**src/rtl/stopwatch_ctrl.sv**
```systemverilog
// stopwatch_ctrl: debounced key front end and run/pause/done FSM
// driving an external stopwatch counter (run, clear_n, finish).
module stopwatch_ctrl #(
    parameter int DEBOUNCE_CYCLES = 1000000
) (
    input  logic       clock,
    input  logic       reset,
    input  logic       key_start_n,
    input  logic       key_clear_n,
    input  logic       key_finish_n,
    output logic       run,
    output logic       clear_n,
    output logic       finish,
    output logic [1:0] state
);

    localparam int CW = $clog2(DEBOUNCE_CYCLES + 1);
    localparam logic [CW-1:0] LAST = CW'(DEBOUNCE_CYCLES - 1);

    typedef enum logic [1:0] {
        IDLE  = 2'd0,
        RUN   = 2'd1,
        PAUSE = 2'd2,
        DONE  = 2'd3
    } state_t;

    // key index: 0 start, 1 clear, 2 finish
    logic [2:0]    keys_n;
    logic [2:0]    sync1;
    logic [2:0]    sync2;
    logic [2:0]    deb;
    logic [2:0]    prev;
    logic [2:0]    armed;
    logic [2:0]    evt;
    logic [CW-1:0] cnt     [3];
    logic [CW-1:0] arm_cnt [3];

    state_t cur;
    state_t nxt;
    logic   clr_acc;

    assign keys_n = {key_finish_n, key_clear_n, key_start_n};
    assign state  = cur;

    // two-flop synchronizers, released (1) out of reset
    always_ff @(posedge clock) begin
        if (reset) begin
            sync1 <= '1;
            sync2 <= '1;
        end else begin
            sync1 <= keys_n;
            sync2 <= sync1;
        end
    end

    // debounce, press-edge detect; a key must be seen stably released
    // after reset before its presses are honoured
    always_ff @(posedge clock) begin
        if (reset) begin
            deb   <= '1;
            prev  <= '1;
            armed <= '0;
            evt   <= '0;
            for (int i = 0; i < 3; i++) begin
                cnt[i]     <= '0;
                arm_cnt[i] <= '0;
            end
        end else begin
            prev <= deb;
            evt  <= prev & ~deb & armed;
            for (int i = 0; i < 3; i++) begin
                if (sync2[i] == deb[i]) begin
                    cnt[i] <= '0;
                end else if (cnt[i] == LAST) begin
                    deb[i] <= sync2[i];
                    cnt[i] <= '0;
                end else begin
                    cnt[i] <= cnt[i] + 1'b1;
                end

                if (armed[i] || !(sync2[i] && deb[i])) begin
                    arm_cnt[i] <= '0;
                end else if (arm_cnt[i] == LAST) begin
                    armed[i]   <= 1'b1;
                    arm_cnt[i] <= '0;
                end else begin
                    arm_cnt[i] <= arm_cnt[i] + 1'b1;
                end
            end
        end
    end

    // next state with clear > finish > start priority
    always_comb begin
        nxt     = cur;
        clr_acc = 1'b0;
        if (evt[1]) begin
            nxt     = IDLE;
            clr_acc = 1'b1;
        end else if (evt[2]) begin
            nxt = DONE;
        end else if (evt[0]) begin
            unique case (cur)
                IDLE:    nxt = RUN;
                RUN:     nxt = PAUSE;
                PAUSE:   nxt = RUN;
                DONE:    nxt = DONE;
                default: nxt = IDLE;
            endcase
        end
    end

    // state and registered outputs; clear_n held low through reset
    always_ff @(posedge clock) begin
        if (reset) begin
            cur     <= IDLE;
            run     <= 1'b0;
            finish  <= 1'b0;
            clear_n <= 1'b0;
        end else begin
            cur     <= nxt;
            run     <= (nxt == RUN);
            finish  <= (nxt == DONE);
            clear_n <= ~clr_acc;
        end
    end

endmodule

```
**config.mk**
```make
export PLATFORM = asap7
export DESIGN_NAME = stopwatch_ctrl
export DESIGN_NICKNAME = d
export VERILOG_FILES = /design/src/rtl/stopwatch_ctrl.sv
export SDC_FILE = /design/constraint.sdc
export NUM_CORES = 1
export LEC_CHECK = 0
export BUFFER_PORTS_ARGS = -buffer_cell BUFx3_ASAP7_75t_R
export CAP_MARGIN = 20
export CORE_ASPECT_RATIO = 0.6
export CORE_MARGIN = 1
export CORE_UTILIZATION = 40
export CORNER = BC
export CTS_CLUSTER_SIZE = 30
export DETAILED_ROUTE_END_ITERATION = 10
export GPL_ROUTABILITY_DRIVEN = 1
export PLACE_DENSITY_LB_ADDON = 0.12
export SYNTH_ARGS = -nofsm -noshare
export SYNTH_HDL_FRONTEND = slang
export SYNTH_SLANG_ARGS = --single-unit
export TNS_END_PERCENT = 1
```
**constraint.sdc**
```tcl
# times in ps, capacitances in fF
create_clock -name clock -period 256 [get_ports clock]
set_input_delay 51.2 -clock clock [delete_from_list [all_inputs] [get_ports clock]]
set_output_delay 51.2 -clock clock [all_outputs]
set_load 5 [all_outputs]
```
**asap7_excerpts/config.mk**
```make
# Some lines of asap7/config.mk
# The design's config.mk overrides what is set with ?=.
export DONT_USE_CELLS          = *x1p*_ASAP7* *xp*_ASAP7*
export DONT_USE_CELLS          += SDF* ICG*
export PLACE_DENSITY ?= 0.60
export MIN_ROUTING_LAYER       ?= M2
export MIN_CLK_ROUTING_LAYER   ?= M4
export MAX_ROUTING_LAYER       ?= M7
```
**asap7_excerpts/tech.lef**
```lef
# Some lines of asap7/lef/asap7_tech_1x_201209.lef
LAYER M1
  TYPE ROUTING ;
  DIRECTION VERTICAL ;
  PITCH 0.036 ;
  WIDTH 0.018 ;
END M1
LAYER M2
  TYPE ROUTING ;
  DIRECTION HORIZONTAL ;
  WIDTH 0.018 ;
  PITCH 0.045 0.036 ;
END M2
LAYER M3
  TYPE ROUTING ;
  DIRECTION VERTICAL ;
  PITCH 0.036 ;
  WIDTH 0.018 ;
END M3
LAYER M4
  TYPE ROUTING ;
  DIRECTION HORIZONTAL ;
  PITCH 0.048 ;
  WIDTH 0.024 ;
END M4
LAYER M5
  TYPE ROUTING ;
  DIRECTION VERTICAL ;
  PITCH 0.048 ;
  WIDTH 0.024 ;
END M5
LAYER M6
  TYPE ROUTING ;
  DIRECTION HORIZONTAL ;
  PITCH 0.064 ;
  WIDTH 0.032 ;
END M6
LAYER M7
  TYPE ROUTING ;
  DIRECTION VERTICAL ;
  PITCH 0.064 ;
  WIDTH 0.032 ;
  TYPE ROUTING ;
  DIRECTION VERTICAL ;
END M7
# Some lines of asap7/lef/asap7sc7p5t_28_R_1x_220121a.lef
SITE asap7sc7p5t
  CLASS CORE ;
  SIZE 0.054 BY 0.270 ;
END asap7sc7p5t
```
**asap7_excerpts/setRC.tcl**
```tcl
# Some lines of asap7/setRC.tcl
# Resistance in kohm and capacitance in fF, per um of wire. Final timing uses extracted values instead.
set_layer_rc -layer M2 -resistance 4.62311E-02 -capacitance 1.84542E-01
set_layer_rc -layer M3 -resistance 3.63251E-02 -capacitance 1.53955E-01
set_layer_rc -layer M4 -resistance 2.03083E-02 -capacitance 1.89434E-01
set_layer_rc -layer M5 -resistance 1.93005E-02 -capacitance 1.71593E-01
set_layer_rc -layer M6 -resistance 1.18619E-02 -capacitance 1.76146E-01
set_layer_rc -layer M7 -resistance 1.25311E-02 -capacitance 1.47030E-01
set_wire_rc -signal -resistance 3.23151E-02 -capacitance 1.73323E-01
set_wire_rc -clock -resistance 5.13971E-02 -capacitance 1.44549E-01
```
**asap7_excerpts/cells.lib**
```liberty
/* Parts of the Liberty data used for synthesis and timing (excerpt, values as in the source).
   Cells: for some kinds of gate, the type with the most total area after synthesis of the first
   run. It also covers part of the worst setup path after layout of the first run. Some of that
   path's arcs have their delay table, with only the index points near the path's slews and loads.
   Further tables are examples, with their first few index points only. All files have the units and
   conditions of the first. Other cells, attributes and tables are omitted. */
/* asap7/lib/NLDM/asap7sc7p5t_SIMPLE_RVT_FF_nldm_211120.lib.gz */
library (asap7sc7p5t_SIMPLE_RVT_FF_nldm_250407) {
  delay_model : table_lookup;
  capacitive_load_unit (1,ff);
  leakage_power_unit : "1pW";
  time_unit : "1ps";
  voltage_unit : "1V";
  nom_temperature : 0;
  nom_voltage : 0.77;
  operating_conditions (FF_0.77_0) {
    process : 1;
    temperature : 0;
    voltage : 0.77;
  }
  lu_table_template (delay_template_7x7) {
    variable_1 : input_net_transition;
    variable_2 : total_output_net_capacitance;
  }
  power_lut_template (power_template_7x7) {
    variable_1 : input_transition_time;
    variable_2 : total_output_net_capacitance;
  }
  cell (AND2x2_ASAP7_75t_R) {
    area : 0.08748;
    pin (Y) {
      direction : output;
      function : "(A * B)";
      timing () {
        related_pin : "B";
        timing_sense : positive_unate;
        timing_type : combinational;
        cell_rise (delay_template_7x7) {
          index_1 ("5, 10, 20");
          index_2 ("1.44, 2.88");
          values ( \
            "14.5526, 17.064", \
            "16.0074, 18.5079", \
            "18.674, 21.1732" \
          );
        }
      }
    }
    pin (A) {
      direction : input;
      capacitance : 0.565527;
    }
    pin (B) {
      direction : input;
      capacitance : 0.577011;
    }
  }
  cell (AND3x1_ASAP7_75t_R) {
    area : 0.08748;
    cell_leakage_power : 64.4823;
    leakage_power () {
      value : 64.4823;
    }
    pin (Y) {
      direction : output;
      function : "(A * B * C)";
      internal_power () {
        related_pin : "C";
        rise_power (power_template_7x7) {
          index_1 ("5, 10, 20");
          index_2 ("0.72, 1.44");
          values ( \
            "0.362125, 0.371959", \
            "0.351447, 0.361175", \
            "0.34154, 0.347904" \
          );
        }
      }
    }
    pin (A) {
      direction : input;
      capacitance : 0.653322;
    }
    pin (B) {
      direction : input;
      capacitance : 0.612447;
    }
    pin (C) {
      direction : input;
      capacitance : 0.645417;
    }
  }
  cell (NAND2x1_ASAP7_75t_R) {
    area : 0.08748;
    cell_leakage_power : 73.0228;
    leakage_power () {
      value : 73.0228;
    }
    pin (Y) {
      direction : output;
      function : "(!A) + (!B)";
    }
    pin (A) {
      direction : input;
      capacitance : 1.07898;
    }
    pin (B) {
      direction : input;
      capacitance : 1.08055;
    }
  }
  cell (OR3x1_ASAP7_75t_R) {
    area : 0.08748;
    cell_leakage_power : 72.8067;
    leakage_power () {
      value : 72.8067;
    }
    pin (Y) {
      direction : output;
      function : "(A) + (B) + (C)";
      timing () {
        related_pin : "C";
        timing_sense : positive_unate;
        timing_type : combinational;
        cell_fall (delay_template_7x7) {
          index_1 ("40, 80");
          index_2 ("1.44, 2.88, 5.76, 11.52");
          values ( \
            "27.5249, 31.9081, 39.4055, 53.1461", \
            "31.6153, 36.1276, 43.787, 57.6517" \
          );
        }
      }
    }
    pin (A) {
      direction : input;
      capacitance : 0.653695;
    }
    pin (B) {
      direction : input;
      capacitance : 0.613187;
    }
    pin (C) {
      direction : input;
      capacitance : 0.646268;
    }
  }
  cell (OR5x1_ASAP7_75t_R) {
    area : 0.11664;
    pin (Y) {
      direction : output;
      function : "(A) + (B) + (C) + (D) + (E)";
      timing () {
        related_pin : "E";
        timing_sense : positive_unate;
        timing_type : combinational;
        cell_fall (delay_template_7x7) {
          index_1 ("10, 20, 40");
          index_2 ("5.76, 11.52, 23.04");
          values ( \
            "49.1681, 63.9006, 91.1815", \
            "50.6051, 65.3382, 92.6386", \
            "53.0345, 67.7755, 95.0875" \
          );
        }
      }
    }
    pin (A) {
      direction : input;
      capacitance : 0.56734;
    }
    pin (B) {
      direction : input;
      capacitance : 0.522478;
    }
    pin (C) {
      direction : input;
      capacitance : 0.520474;
    }
    pin (D) {
      direction : input;
      capacitance : 0.52088;
    }
    pin (E) {
      direction : input;
      capacitance : 0.561649;
    }
  }
  cell (XOR2x2_ASAP7_75t_R) {
    area : 0.16038;
    pin (Y) {
      direction : output;
      function : "(A * !B) + (!A * B)";
      timing () {
        related_pin : "B";
        timing_sense : non_unate;
        timing_type : combinational;
        cell_rise (delay_template_7x7) {
          index_1 ("10, 20, 40");
          index_2 ("1.44, 2.88");
          values ( \
            "25.3921, 28.0178", \
            "28.3523, 30.9757", \
            "32.7811, 35.3928" \
          );
        }
      }
    }
    pin (A) {
      direction : input;
      capacitance : 0.995826;
    }
    pin (B) {
      direction : input;
      capacitance : 1.08174;
    }
  }
}
/* asap7/lib/NLDM/asap7sc7p5t_SEQ_RVT_FF_nldm_220123.lib */
library (asap7sc7p5t_SEQ_RVT_FF_nldm_220123) {
  lu_table_template (delay_template_7x7) {
    variable_1 : input_net_transition;
    variable_2 : total_output_net_capacitance;
  }
  power_lut_template (passive_power_template_7x1) {
    variable_1 : input_transition_time;
  }
  cell (DFFHQNx1_ASAP7_75t_R) {
    area : 0.2916;
    leakage_power () {
      value : 150.698;
    }
    pin (QN) {
      direction : output;
      function : "IQN";
      timing () {
        related_pin : "CLK";
        timing_sense : non_unate;
        timing_type : rising_edge;
        cell_fall (delay_template_7x7) {
          index_1 ("5, 10, 20");
          index_2 ("1.44, 2.88");
          values ( \
            "35.789, 41.5655", \
            "37.3171, 43.095", \
            "40.0331, 45.8049" \
          );
        }
      }
    }
    pin (CLK) {
      direction : input;
      capacitance : 0.52201;
      internal_power () {
        when : "(!D * !QN)";
        fall_power (passive_power_template_7x1) {
          index_1 ("5, 10");
          values ( \
            "0.729938, 0.724046" \
          );
        }
      }
    }
    pin (D) {
      direction : input;
      capacitance : 0.62135;
    }
    ff (IQN,IQNN) {
      clocked_on : "CLK";
      next_state : "!D";
    }
  }
}
```
## Cells and area after synthesis of the first run, for the excerpt's cell types

Instances and area:

| library cell | number | total area (um2) |
|---|---|---|
| DFFHQNx1 | 143 | 41.699 |
| AND3x1 | 99 | 8.661 |
| NAND2x1 | 90 | 7.873 |
| OR3x1 | 58 | 5.074 |
| XOR2x2 | 20 | 3.208 |
| AND2x2 | 25 | 2.187 |
| OR5x1 | 17 | 1.983 |
| other types (17) | 178 | 15.980 |
| total | 630 | 86.664 |

## Cell delays on the worst setup path of the routed design of the first run

Loads are pin plus wire capacitance. Wire resistance can move a delay away from a plain table lookup.

| launch | value |
|---|---|
| path kind | register to register |
| clock arrival at the launching flip-flop | 61.6 ps |

Arcs:

| library cell | pins | edges | input wire delay (ps) | slew at the input (ps) | fanout | output load (fF) | arc delay (ps) | arrival at the output (ps) |
|---|---|---|---|---|---|---|---|---|
| DFFHQNx1 | CLK->QN | rise->fall | 0.0 | 11.4 | 3 | 2.74 | 42.9 | 104.5 |
| OR5x1 | C->Y | fall->fall | 0.1 | 24.3 | 5 | 3.74 | 44.0 | 148.5 |
| OR5x1 | E->Y | fall->fall | 0.2 | 27.8 | 11 | 9.40 | 60.2 | 208.9 |
| OR3x1 | C->Y | fall->fall | 1.2 | 57.5 | 3 | 3.16 | 34.4 | 244.6 |
| XOR2x2 | B->Y | fall->rise | 0.2 | 21.7 | 1 | 0.63 | 27.2 | 272.0 |
| AND2x2 | B->Y | rise->rise | 0.0 | 7.0 | 1 | 0.73 | 13.9 | 285.9 |

| at the end point | value |
|---|---|
| arrival | 286.0 ps |
| data required time | 309.4 ps |
| slack | 23.4 ps |

==> flow_summary.ini, run 1 <==
[outcome]
status = finished, final reports clean

[sta]
clock.fmax_mhz = 4300
setup_tns_ps = 0
fin_skew_ps = 4.14
fin_ws_ps = 23.4
max-slew-margin-rel = 0.800
rsz0062_at_grt = no
finalSetupViolCount = 0
period_needed_ps = 233
tightest_slew_ps = 64.1
period_share = 0.909
hold_viol_final = 0
slew_violations = 0

[global_routing]
gr-usage-all-layers = 0.0578
grt_pass1_wl_um = 2160
grt_pass1_vias = 4888
grt_max_degree = 21
globalRouteOverflowTotal = 0

[routing]
wirelength_um = 1260
firstDrtPassIters = 4
m4_wirelength_um = 71
drt_first_iter_violations = 145
ant_nets = 0
wl_per_cell_um = 1.68
vias = 5267
wl_m3_um = 509
wl_m2_um = 663
drc = 0
vias_per_cell = 7.01

[synthesis]
synth-seq-area-share = 0.481
synth_top_area_share = 0.481
ys_types = 24
postSynthAreaPerCell_um2 = 0.138
ys_ff_latch = 143
synth_area_leaders = DFFHQNx1, AND3x1, NAND2x1
synth_compound_area_frac = 0.0394
yosys.area_share.simple = 0.394
yosys_warnings = 1
synthCells = 630
netlist_area_um2 = 86.7
synth_fa_ha_area_frac = 0
synthesis.nets = 635
synth_xor_area_frac = 0.0463
yosysTopAreaCell = DFFHQNx1
synth_comb_area_leader = simple AND/OR/NAND/NOR gates

[place]
gp_congestion = 0.530
io_buffers = 9
placed_cells = 717
dp_slack_ps = 21.0
hpwl_um = 875

[floorplanning]
ios = 10
die_h_um = 13.4
core_um2 = 210
die_width_um = 21.0
row_count = 41
dieArea_um2 = 281
start_util = 0.413

[clocking]
path_clk_slew_ps = 11
postCtsHoldBufs = 0
cts.repair.resized = 0
htree_levels = 4
postCtsSetupBuffers = 0
clk_path_buf_depth = 2
tritoncts = done
clkLatencyLatePin_ps = 62
cts_buffers = 17
cts-root-buf = BUFx4
cts_num_sinks = 143

[setup_path]
worst-setup-path-type = flop to flop
required_ps = 309
end_kind = flop
r2r_setup_slack_ps = 23
setup.worst_path.end = arm_cnt[1][15]
crit_path_start = arm_cnt[1][2]
r2r-end = arm_cnt[1][15]
reg2reg_depth = 5
cp.arrival_ps = 286
startpoint_type = flop
crit_fanout = 11
r2r_start = arm_cnt[1][2]

[power]
p_sw_frac = 0.190
p_switching_uw = 367
power_frac_seq = 0.442
powerDensity_mw_per_mm2 = 20100
pwr-share-clk = 0.535
leakagePower_uw = 0.0605
vdd_drop_max_mv = 5.98
p_comb_frac = 0.023
p_int_uw = 1570

[min_path]
hp-class = input pin to flop

[finish]
final_cells = 751
final_layout_size_suffix_gt1_frac = 0.217
num-fill-cells = 985
fin_nets = 661
synthToLayoutAreaGrowth_pct = 11.0
diodes = 0

[run]
maxCapViolations = 0
==> per-stage QoR <==
stage | instance area, um2 | total power (uW) | util | hold slack, ps
global placement | 89.5 | 927 | 0.427 | 31.0
CTS | 96.0 | 1950 | 0.458 | 0.362
detailed placement | 89.5 | 927 | 0.427 | 30.9
floorplan | 86.7 | 918 | - | 30.4
finish | 96.2 | 1940 | 0.458 | 4.25
global route | 96.2 | 1980 | 0.458 | 0.687
==> cell usage after synthesis, drive strengths merged <==
library cell and number:
AND5 3, OA21 2, DFFHQN 143, OR2 30, NAND2 90, OA211 2
OR5 17, AOI21 5, OAI21 16, INV 36, XOR2 20, OR3 58
NOR2 6, AND4 10, BUF 21, AND3 100, NOR3 3, OR4 32
AND2 25, XNOR2 5, AO21 6
==> flip-flops by register name, indices dropped and copies added (netlist names) <==
register,flops
sync2,3
finish,1
evt,3
sync1,3
state,2
clear_n,1
run,1
deb,3
cnt,60
prev,3
armed,3
arm_cnt,60
==> final cells by class <==
cell class | count | area [um2] | share of cell area
inverters | 36 | 1.57 | 0.0164
well taps | 82 | 2.39 | 0.0249
clock inverters | 3 | 0.219 | 0.00227
flip-flops and latches | 143 | 41.7 | 0.434
clock buffers | 29 | 6.31 | 0.0656
repair buffers | 28 | 2.42 | 0.0252
multi-input cells | 430 | 41.6 | 0.432
==> worst min path at each step <==
stage               cells past startpoint         start  slack [ps]        to
floorplan                               1      sync1[0]          30  sync2[0]
global placement                        1      sync1[0]          31  sync2[0]
detailed placement                      1      sync1[0]          31  sync2[0]
CTS                                     2  key_finish_n         0.4  sync1[2]
global route                            2   key_clear_n         0.7  sync1[1]
finish                                  2   key_clear_n           4  sync1[1]
==> cells in the final DEF, fill, tap and decap left out, drive strengths merged <==
cell / netlist / layout
OR3: 58 / 58
NAND2: 90 / 90
OA211: 2 / 2
XNOR2: 5 / 5
AO21: 6 / 6
INV: 36 / 39
AND5: 3 / 3
AND4: 10 / 10
AOI21: 5 / 5
OR4: 32 / 32
OR5: 17 / 17
DFFHQN: 143 / 143
OAI21: 16 / 16
NOR2: 6 / 6
NOR3: 3 / 3
AND2: 25 / 25
BUF: 21 / 57
OA21: 2 / 2
OR2: 30 / 30
AND3: 100 / 100
XOR2: 20 / 20
==> routing by layer <==
metal | vias to the layer above | global-route usage | part of all wire
M3 | 172 | 0.0933 | 0.40
M4 | 14 | 0.0228 | 0.056
M5 | 0 | 0.0147 | 0.013
M6 | 0 | 0 | 0
M1 | 2234 | - | -
M7 | - | 0 | 0
M2 | 2847 | 0.156 | 0.53
==> logic make-up after synthesis <==
| kind of cell | Yosys count |
|---|---|
| AO/OA/AOI/OAI | 31 |
| flip-flops | 143 |
| XOR/XNOR | 25 |
| buffers and inverters | 57 |
| AND/OR/NAND/NOR | 374 |
==> worst max-delay path, stage by stage, from the launching register on <==
cell and delay (ps):
DFFHQNx1 43, OR5x1 44, OR5x1 60, OR3x1 34, XOR2x2 27, AND2x2 14
==> power by group through the flow <==
stage	clock network (uW)	registers (uW)	logic, uW
after floorplan	0	885	33.0
after global placement	0	883	43.8
after detailed placement	0	883	43.8
after CTS	1050	857	44.1
after global routing	1080	857	46.8
final	1040	857	44.3
No activity file was read; power rests on OpenSTA's default activity.
==> run 2, diff against run 1 <==
- CORE_UTILIZATION: 40 -> 60
- REMOVE_ABC_BUFFERS: unset -> 1
- SKIP_CTS_REPAIR_TIMING: unset -> 1
==> run 2 against run 1 <==
Compared with the run above: hold slack got worse by 0.93 ps; clock skew increased by 2.6 ps; clock power decreased by 7%; die area decreased by 30%; via count increased by 0.40%; maximum frequency decreased by 0.61%; critical endpoint is now cnt[2][14].
==> flow_summary.ini, run 2 (synthesis results as in run 1) <==
[routing]
wirelength_um = 1200
drt_first_iter_violations = 157
firstDrtPassIters = 4
vias_per_cell = 7.23
drc = 0
vias = 5288
wl_per_cell_um = 1.64
ant_nets = 0

[global_routing]
gr-usage-all-layers = 0.0776
grt_pass1_wl_um = 2050
grt_max_degree = 21
grt_pass1_vias = 4766
globalRouteOverflowTotal = 0

[clocking]
clkLatencyLatePin_ps = 64
clk_path_buf_depth = 2
cts_buffers = 17
cts-root-buf = BUFx4
cts_num_sinks = 143
path_clk_slew_ps = 12
htree_levels = 4
tritoncts = done

[finish]
num-fill-cells = 687
final_cell_mix = DFFHQNx1, AND3x1, NAND2x1
fin_nets = 655
top_regs = arm_cnt (60), cnt (60)
synthToLayoutAreaGrowth_pct = 9.37
final_layout_size_suffix_gt1_frac = 0.210
diodes = 0
final_common_cell = DFFHQNx1
design_area_um2 = 94.8

[sta]
slew_violations = 0
tightest_slew_ps = 100
period_share = 0.914
finalSetupViolCount = 0
period_needed_ps = 234
whs_ps = 3.32
fin_ws_ps = 21.9
hold_viol_final = 0
fin_skew_ps = 6.75
setup_tns_ps = 0
clock.fmax_mhz = 4270
max-slew-margin-rel = 0.686
rsz0062_at_grt = no

[min_path]
holdPathStages = 2
hp-class = input pin to flop

[setup_path]
startpoint_type = flop
required_ps = 311
crit_fanout = 7
crit_top_cell = OR5x1
worst-setup-path-type = flop to flop
cp_slowest_stage_delay_ps = 50
cp.buffers_inverters = 1
slowest_stage = OR5x1
end_kind = flop
crit_family = simple AND/OR/NAND/NOR gates
path_depth = 6
cp.arrival_ps = 289
reg2reg_depth = 6
critical_path.cell_chain = OR5x1 -> OR5x1 -> BUFx3 -> OR4x1 -> NAND2x1 -> AND3x1

[place]
hpwl_um = 826
gp_congestion = 0.531
place_area_um2 = 88.7
dp_slack_ps = 19.9
io_buffers = 9

[floorplanning]
ios = 10
die_width_um = 17.5
start_util = 0.611
die_h_um = 11.3
core_um2 = 142
row_count = 34
dieArea_um2 = 198

[power]
powerDensity_mw_per_mm2 = 19700
finalPower_uw = 1870
vdd_drop_max_mv = 8.66
leakagePower_uw = 0.0595

[run]
maxCapViolations = 0

[outcome]
status = finished, final reports clean
[run 2: cell count changes in the layout (fill, tap and decap cells not counted)]
cell and delta:
INVx5 +3, BUFx3 -5, BUFx2 -2, BUFx12 -1, INVx6 +1, BUFx4f -2
INVx3 +1, BUFx24 -1
[run 2: power breakdown]
group | switching [uW] | leakage [uW] | internal [uW] | total (uW)
clock | 359 | 0.00570 | 611 | 970
sequential | 6.95 | 0.0231 | 851 | 858
combinational | 20.9 | 0.0306 | 18.9 | 39.8
total | 387 | 0.0595 | 1480 | 1870
[run 2: final cells by class]
| type | instances | area [um2] | area share |
|---|---|---|---|
| multi-input combinational | 430 | 41.6 | 0.439 |
| sequential | 143 | 41.7 | 0.440 |
| clock inverter | 8 | 0.714 | 0.00754 |
| clock buffer | 24 | 5.34 | 0.0563 |
| inverter | 36 | 1.57 | 0.0166 |
| timing repair buffer | 22 | 1.91 | 0.0202 |
| tap | 68 | 1.98 | 0.0209 |
[run 2: path summary, 6_finish.rpt]
| check | start | to | slack [ps] |
|---|---|---|---|
| setup / recovery | cnt[2][1] | cnt[2][14] | 22 |
| hold / removal | key_clear_n | sync1[1] | 3 |
| setup reg to reg | cnt[2][1] | cnt[2][14] | 22 |
| hold reg to reg | sync1[1] | sync2[1] | 29 |
[run 2: worst reg2reg max path: stages (launching register included)]
cell and delay [ps]:
DFFHQNx1 46, OR5x1 50, OR5x1 48, BUFx3 23, OR4x1 31, NAND2x1 10
AND3x1 18
[run 2: per-layer routing]
layer	up-vias	GRT usage	wire length [um]
M7	-	0	0
M6	0	0	0
M5	0	0.0203	16
M1	2222	-	-
M2	2855	0.199	573
M3	191	0.136	532
M4	20	0.0276	78
[run 2: per-stage QoR]
step	std cells	utilization
finish	731	0.669
global route	731	0.669
CTS	730	0.668
detailed placement	698	0.625
global placement	698	0.625
floorplan	609	-
==> run 3, diff against run 2 <==
- CELL_PAD_IN_SITES_DETAIL_PLACEMENT: unset -> 0
- CELL_PAD_IN_SITES_GLOBAL_PLACEMENT: unset -> 1
- CORE_UTILIZATION: 60 -> 52
- CTS_BUF_LIST: unset -> BUFx8_ASAP7_75t_R
==> run 3 against run 2 <==
Compared with the run above: global-route usage fell by 0.83 points; utilization decreased by 9.2 points; via count fell by 0.66%; clock skew down 1.9 ps; maximum frequency is 0.44% lower; routed wire length grew 2.7%; die area increased by 13%; critical path depth stayed put; first-iteration DRC count shrank 24%; worst setup slack lost 1.0 ps; flip-flop and latch count unchanged; final area down 1.7%; largest power group is now sequential cells; highest routed layer unchanged.
==> flow_summary.ini, run 3 (synthesis results as in run 1) <==
[setup_path]
end_kind = flop
crit_fanout = 7
cp.arrival_ps = 277
required_ps = 298
worst-setup-path-type = flop to flop
startpoint_type = flop

[run]
maxCapViolations = 0

[routing]
vias = 5253
wirelength_um = 1230
firstDrtPassIters = 4
vias_per_cell = 7.15
ant_nets = 0
drt_first_iter_violations = 119
drc = 0
wl_per_cell_um = 1.68

[finish]
fin_util = 0.576
diodes = 0
design_area_um2 = 93.2
multi_input_comb_area_um2 = 41.6
final_layout_size_suffix_gt1_frac = 0.205
final_cells = 735
num-fill-cells = 802
final_common_cell = DFFHQNx1
fin_nets = 658
regArea_um2 = 41.7
final_cell_mix = DFFHQNx1, AND3x1, NAND2x1
synthToLayoutAreaGrowth_pct = 7.54
top_regs = arm_cnt (60), cnt (60)

[sta]
tightest_slew_ps = 61.7
slew_violations = 0
fin_skew_ps = 4.89
max-slew-margin-rel = 0.807
clock.fmax_mhz = 4250
period_needed_ps = 235
rsz0062_at_grt = no
finalSetupViolCount = 0
fin_ws_ps = 20.9
period_share = 0.918
setup_tns_ps = 0
hold_viol_final = 0

[outcome]
status = finished, final reports clean

[clocking]
clkLatencyLatePin_ps = 49
tritoncts = done
htree_levels = 4
cts_buffers = 17
clk_path_buf_depth = 2
path_clk_slew_ps = 12
cts_num_sinks = 143
cts-root-buf = BUFx8

[place]
place_area_um2 = 89.1
hpwl_um = 866
dp_slack_ps = 16.8
io_buffers = 9
placed_cells = 706
gp_congestion = 0.540

[min_path]
hp-class = input pin to flop

[global_routing]
grt_pass1_vias = 4740
gr-usage-all-layers = 0.0693
grt_max_degree = 21
grt_pass1_wl_um = 2080
globalRouteOverflowTotal = 0

[floorplanning]
die_width_um = 18.7
ios = 10
dieArea_um2 = 224
core_um2 = 162
die_h_um = 12
row_count = 36
start_util = 0.536

[power]
powerDensity_mw_per_mm2 = 16800
leakagePower_uw = 0.0575
vdd_drop_max_mv = 8.50
## run 3: changes by cell type in the layout (fill, tap and decap cells not counted), moves of 4 or more
cell,previous run,this run
BUFx8,0,20
BUFx10,16,0
BUFx3,21,25
INVx3,4,0
## run 3: worst paths after layout
kind | start | to | slack [ps] | cells past startpoint
min | key_clear_n | sync1[1] | 15 | 2
min reg2reg | sync1[0] | sync2[0] | 31 | 1
max | cnt[2][2] | cnt[2][17] | 21 | 6
max reg2reg | cnt[2][2] | cnt[2][17] | 21 | 6
## run 3: worst max-delay path: stages, from the launching register on
cell and delay, ps:
DFFHQNx1 43, OR5x1 51, OR5x1 51, BUFx3 23, OR4x1 30, NAND2x1 9, AND3x1 19
## run 3: per-layer routing
metal	up-vias	part of all wire	wire (um)	GRT usage
M7	-	0	0	0
M6	0	0	0	0
M5	0	0.012	15	0.0158
M4	12	0.063	78	0.0268
M3	164	0.42	516	0.114
M2	2852	0.51	624	0.188
M1	2225	-	-	-
## run 3: stage by stage
step | hold slack [ps] | total power [uW]
floorplan | 30.4 | 913
global placement | 30.6 | 925
detailed placement | 30.7 | 926
CTS | 15.5 | 1580
global route | 12.0 | 1600
finish | 15.1 | 1570
## run 3: cell type report
| type | count | area share |
|---|---|---|
| multi-input combinational | 430 | 0.446 |
| timing repair buffer | 25 | 0.0235 |
| tap | 72 | 0.0225 |
| sequential | 143 | 0.447 |
| inverter | 36 | 0.0169 |
| clock buffer | 20 | 0.0375 |
| clock inverter | 9 | 0.00610 |
## run 3: report_power, final
| part | internal (uW) | switching [uW] | total, uW |
|---|---|---|---|
| Combinational | 19.9 | 21.7 | 41.7 |
| Clock | 364 | 305 | 669 |
| Sequential | 851 | 6.33 | 858 |
